`src/rtl/cpu_pkg.sv`:
```
// Shared CPU datapath definitions: native word width and word type
// used as the default shape of datapath registers.
package cpu_pkg;

   localparam int DATA_WIDTH = 64;

   typedef logic [DATA_WIDTH-1:0] word_t;

   localparam word_t WORD_ZERO = '0;

endpackage : cpu_pkg

```
`src/rtl/flop_reset_stage.sv`:
```
// One register stage with asynchronous active-low reset; the building
// block of flop_reset.
module flop_reset_stage
   import cpu_pkg::*;
#(
   parameter int               WIDTH     = DATA_WIDTH,
   parameter logic [WIDTH-1:0] RESET_VAL = '0
) (
   input  logic             clk,
   input  logic             reset,
   input  logic [WIDTH-1:0] d,
   output logic [WIDTH-1:0] q
);

   logic [WIDTH-1:0] data_d;
   logic [WIDTH-1:0] data_q;

   always_comb begin
      data_d = d;
   end

   // NOTE: reset sits in the sensitivity list so a falling reset clears the
   // stage at once; a reset that is still low at a clk edge beats the capture.
   // NOTE: non-blocking assignment keeps every stage sampling its pre-edge
   // input, which is what makes a chain of these behave as a delay line.
   always_ff @(posedge clk or negedge reset) begin
      if (!reset) begin
         data_q <= RESET_VAL;
      end else begin
         data_q <= data_d;
      end
   end

   assign q = data_q;

endmodule : flop_reset_stage

```
`src/rtl/flop_reset.sv`:
```
// Parameterised register ("flopr") with asynchronous active-low reset;
// STAGES > 1 chains identical stages into a fixed-latency delay line.
module flop_reset
   import cpu_pkg::*;
#(
   parameter int               WIDTH     = DATA_WIDTH,
   parameter logic [WIDTH-1:0] RESET_VAL = '0,
   parameter int               STAGES    = 1
) (
   input  logic             clk,
   input  logic             reset,
   input  logic [WIDTH-1:0] d,
   output logic [WIDTH-1:0] q
);

   if (WIDTH < 1) begin : g_bad_width
      $fatal(1, "flop_reset: WIDTH must be >= 1");
   end
   if (STAGES < 1) begin : g_bad_stages
      $fatal(1, "flop_reset: STAGES must be >= 1");
   end

   // chain[i] feeds stage i; chain[STAGES] is the last stage's output.
   logic [WIDTH-1:0] chain [STAGES+1];

   assign chain[0] = d;

   for (genvar i = 0; i < STAGES; i++) begin : g_stage
      flop_reset_stage #(
         .WIDTH     (WIDTH),
         .RESET_VAL (RESET_VAL)
      ) u_stage (
         .clk   (clk),
         .reset (reset),
         .d     (chain[i]),
         .q     (chain[i+1])
      );
   end

   assign q = chain[STAGES];

`ifndef SYNTHESIS
   // Counts capture edges since reset released, so the latency check only
   // fires once every stage holds real data.
   int fill_d;
   int fill_q;

   always_comb begin
      fill_d = (fill_q < STAGES) ? fill_q + 1 : fill_q;
   end

   always_ff @(posedge clk or negedge reset) begin
      if (!reset) begin
         fill_q <= 0;
      end else begin
         fill_q <= fill_d;
      end
   end

   a_reset_val : assert property (@(posedge clk) !reset |-> (q == RESET_VAL));
   a_latency   : assert property (@(posedge clk)
                                  (reset && fill_q == STAGES) |-> (q == $past(d, STAGES)));
`endif

endmodule : flop_reset

```
`config.mk`:
```
export PLATFORM = asap7
export DESIGN_NAME = flop_reset
export DESIGN_NICKNAME = d
export VERILOG_FILES = /design/src/rtl/cpu_pkg.sv /design/src/rtl/flop_reset_stage.sv /design/src/rtl/flop_reset.sv
export SDC_FILE = /design/constraint.sdc
export NUM_CORES = 1
export LEC_CHECK = 0
export BUFFER_PORTS_ARGS = -buffer_cell BUFx3_ASAP7_75t_R
export CAP_MARGIN = 20
export CORE_AREA = 1 1 9.1 9.3
export CORNER = TC
export CTS_BUF_LIST = BUFx8_ASAP7_75t_R
export CTS_CLUSTER_DIAMETER = 15
export DETAILED_ROUTE_END_ITERATION = 16
export DIE_AREA = 0 0 10.1 10.3
export GPL_TIMING_DRIVEN = 0
export HOLD_SLACK_MARGIN = 3.0
export PLACE_DENSITY = 0.89
export SLEW_MARGIN = 30
export SYNTH_ARGS = -nofsm -noshare
export SYNTH_HDL_FRONTEND = slang
export SYNTH_SLANG_ARGS = --single-unit
```
`constraint.sdc`:
```
# times in ps, capacitances in fF
create_clock -name clk -period 100 [get_ports clk]
set_clock_uncertainty 10 [all_clocks]
set_input_delay 20 -clock clk [delete_from_list [all_inputs] [get_ports clk]]
set_output_delay 20 -clock clk [all_outputs]
set_load 3 [all_outputs]
```
==> results of run 1 <==
==> metrics by stage <==
step / worst slack, ps / cell area [um2]
2_1_floorplan: -3.564 / 31.73
3_3_place_gp: -19.62 / 44.76
3_5_place_dp: -21.14 / 44.76
4_1_cts: -75.76 / 57.98
==> what timing repair did <==
action / in CTS
gates cloned: 0
hold buffers: 102
endpoints found under the setup margin: 64
resized for setup: 128
hold endpoints to repair: 128
==> kinds of logic after synthesis <==
logic type,Yosys count,synth area share (%)
other cells,1,0.1510
flops,64,83.74
buf+inv,64,16.10
==> flow_metrics.tcl, run 1 <==
set metrics [dict create \
    run_status "stopped before the end" \
    lastStage "global routing" \
    error "[ERROR DPL-0033] detailed placement checks failed during check placement." \
    dp_hpwl_um 459.3 \
    async_flop_share_pct 100.0 \
    clock_sinks 64 \
    io_buffers 129 \
    initial_core_util_pct 44.45 \
    worst_endpoint "q[51]" \
    globalplace.congestion 0.5445 \
    htreeDepth 3 \
    syn-cell-area_um2 28.97 \
    grt_max_degree 65 \
    ys_warn_count 1 \
    syn_area_per_cell_um2 0.2246 \
    cts_made_buffers 9 \
    ys_seq_elements 64 \
    endpoint_type "output port" \
    post-cts-setup-buffer-count 0 \
    synthCells 129 \
    rows 30 \
    synth_top_area_share_pct 83.74 \
    ys_top_cells_by_area "DFFASRHQNx1, INVx3, TIEHIx1" \
    cts.path.max_buffers 2 \
    num_io_pins 130 \
    synth.top_cells.by_count "DFFASRHQNx1, INVx3, TIEHIx1" \
    synth_cell_types 3 \
    ys.flop_type "DFFASRHQNx1" \
    die_h_um 10.30 \
    seq_area_frac_synth_pct 83.74 \
    root_buffer "BUFx8" \
    place_inst 381 \
    die-width_um 10.10 \
    synth_top_area_cell "DFFASRHQNx1" \
]
==> run 2, diff against run 1 <==
CORE_AREA = 1 1 9.7 9.9   (was 1 1 9.1 9.3)
CTS_BUF_LIST = default   (was BUFx8_ASAP7_75t_R)
CTS_CLUSTER_DIAMETER = default   (was 15)
DIE_AREA = 0 0 10.7 10.9   (was 0 0 10.1 10.3)
HOLD_SLACK_MARGIN = default   (was 3.0)
PLACE_DENSITY = default   (was 0.89)
PLACE_DENSITY_LB_ADDON = 0.15   (was default)
==> run 2 against run 1 <==
The flow now finishes, with violations (negative hold slack, negative setup slack). Synthesized cell count stayed put. Synthesized area did not move.
==> flow_metrics.tcl, run 2 <==
set metrics [dict create \
    nMultiInputCombCells 0 \
    cts.path.max_buffers 2 \
    grt_pass1_wl_mm 1.108 \
    end_kind "primary output" \
    wl_m3_um 525 \
    place_inst 385 \
    synthCells 129 \
    wl_m4_um 103 \
    rows 32 \
    fin_crit_ps 196.9 \
    worst_setup_path_start_kind "register" \
    io_buffers 129 \
    totalWireLength_um 918 \
    cp_data_arrival_time_ps 167 \
    firstDrtPassIters 3 \
    ys_warn_count 1 \
    via_per_inst 4.579 \
    pre_cts_ws_ps -21.79 \
    synth_top_area_cell "DFFASRHQNx1" \
    violations "negative hold slack, negative setup slack" \
    finalCritPeriodShare_pct 196.9 \
    gr-usage-all-layers_pct 8.011 \
    multiInputGateArea_um2 0 \
    hold_path.class "in2reg" \
    num_antenna_cells 0 \
    critical_path_required_ps 70 \
    initial_core_util_pct 38.81 \
    clk_pin_slew_ps 34 \
    finalMaxSlewViolations 0 \
    die-area_um2 116.6 \
    num_io_pins 130 \
    run_status "finished with violations" \
    layout_common_cells "BUFx2, INVx3, BUFx3" \
    wire_per_inst_um 1.520 \
    timing.fmax_mhz 5078 \
    drive_gt1_share_pct 76.30 \
    synth.top_cells.by_count "DFFASRHQNx1, INVx3, TIEHIx1" \
    wl_m2_um 212 \
    cap_violations 0 \
    dr_total_vias 2766 \
    grt_max_degree 65 \
    cp_max_fo 1 \
    syn_area_per_cell_um2 0.2246 \
    worst_slack_ps -96.91 \
    ir_drop_v 0.008678 \
    globalplace.congestion 0.5212 \
    hold_viol_final 58 \
    worst_pin_slew_ps 193.2 \
    cts_made_buffers 9 \
    cts_tree "built" \
    grt_pass1_vias 2439 \
    core_um2 74.65 \
    drt_iter0_drc 28 \
    crit_type "reg2out" \
    regArea_um2 24.26 \
    drc 0 \
    final_common_cell "BUFx2" \
    dp_hpwl_um 444.7 \
    root_buffer "BUFx2" \
    htreeDepth 3 \
    overflow 0 \
    area_growth_pct 124.3 \
    stdcell_count 604 \
    die-width_um 10.70 \
    die_h_um 10.90 \
    hold_ws_ps -23.37 \
    synth_cell_types 3 \
    clock_sinks 64 \
    ys.flop_type "DFFASRHQNx1" \
    antenna_left 0 \
    layout.nets 601 \
    power_density_nw_per_um2 24310 \
    syn-cell-area_um2 28.97 \
    setup_viol 64 \
    num-fill-cells 246 \
    ys_seq_elements 64 \
    p_leak_nw 51.92 \
    synth_top_area_share_pct 83.74 \
    seq_area_frac_synth_pct 83.74 \
    rsz0062_at_grt "yes" \
    largest_reg_flops 64 \
    async_flop_share_pct 100.0 \
    slew_headroom_pct 39.62 \
    ys_top_cells_by_area "DFFASRHQNx1, INVx3, TIEHIx1" \
]
==> run 2: final timing paths <==
path / endpoint / start / slack, ps / depth (start not counted)
max: q[58] / g_stage[0].u_stage.q[58] / -97 / 2
min: g_stage[0].u_stage.q[32] / d[32] / -23 / 3
max in group asynchronous: g_stage[0].u_stage.q[25] / reset / 38 / 2
min in group asynchronous: g_stage[0].u_stage.q[17] / reset / -9 / 2
==> run 2: final cells by class <==
cell class	count	area share, %
well taps	64	2.873
flip-flops and latches	64	37.34
clock inverters	1	0.1122
tie cells	64	4.309
repair buffers	332	45.89
inverters	64	7.181
clock buffers	15	2.289
==> run 2: critical path: stages, from the launching register on <==
cell and delay [ps]:
DFFASRHQNx1 73, INVx3 13, BUFx6f 18
==> run 2: cell families after synthesis <==
kind of cell,count (synthesis),synth area share [%]
other,1,0.1510
buffers and inverters,64,16.10
DFF,64,83.74
==> run 2: where the power goes <==
group | switching [mW] | leakage [nW] | internal, mW
clock network | 0.269 | 1.82 | 0.248
registers | 0.0304 | 11.5 | 0.628
logic | 0.157 | 38.6 | 0.247
total | 0.456 | 51.9 | 1.12
==> run 2: what timing repair did <==
item | 4_1_cts | 5_1_grt
setup endpoints to repair | 64 | 64
endpoints found under the hold margin | 128 | 128
hold buffers | 102 | 101
setup buffers | 0 | 0
gates resized for setup | 128 | 0
==> run 2: metrics by stage <==
step / hold WS [ps] / total power, mW / utilization [%] / setup TNS [ps] / instance area, um2
after floorplan: -11.16 / 0.7524 / - / -228.1 / 31.73
after global placement: 14.00 / 0.8886 / 60.12 / -1209 / 44.88
after detailed placement: 14.08 / 0.8906 / 60.12 / -1244 / 44.88
after CTS: -56.70 / 1.495 / 77.17 / -5744 / 57.61
after global routing: -29.03 / 1.619 / 87.03 / -6291 / 64.97
final: -23.37 / 1.579 / 87.03 / -5799 / 64.97
==> run 2: layer usage <==
layer / part of all wire [%] / vias to the layer above / track usage (%)
M3: 57 / 200 / 17.84
M4: 11 / 90 / 5.422
M7: 0 / - / 0
M2: 23 / 1403 / 9.836
M1: - / 1073 / -
M5: 8.3 / 0 / 6.086
M6: 0 / 0 / 0
Power figures use the tool's default switching activity.
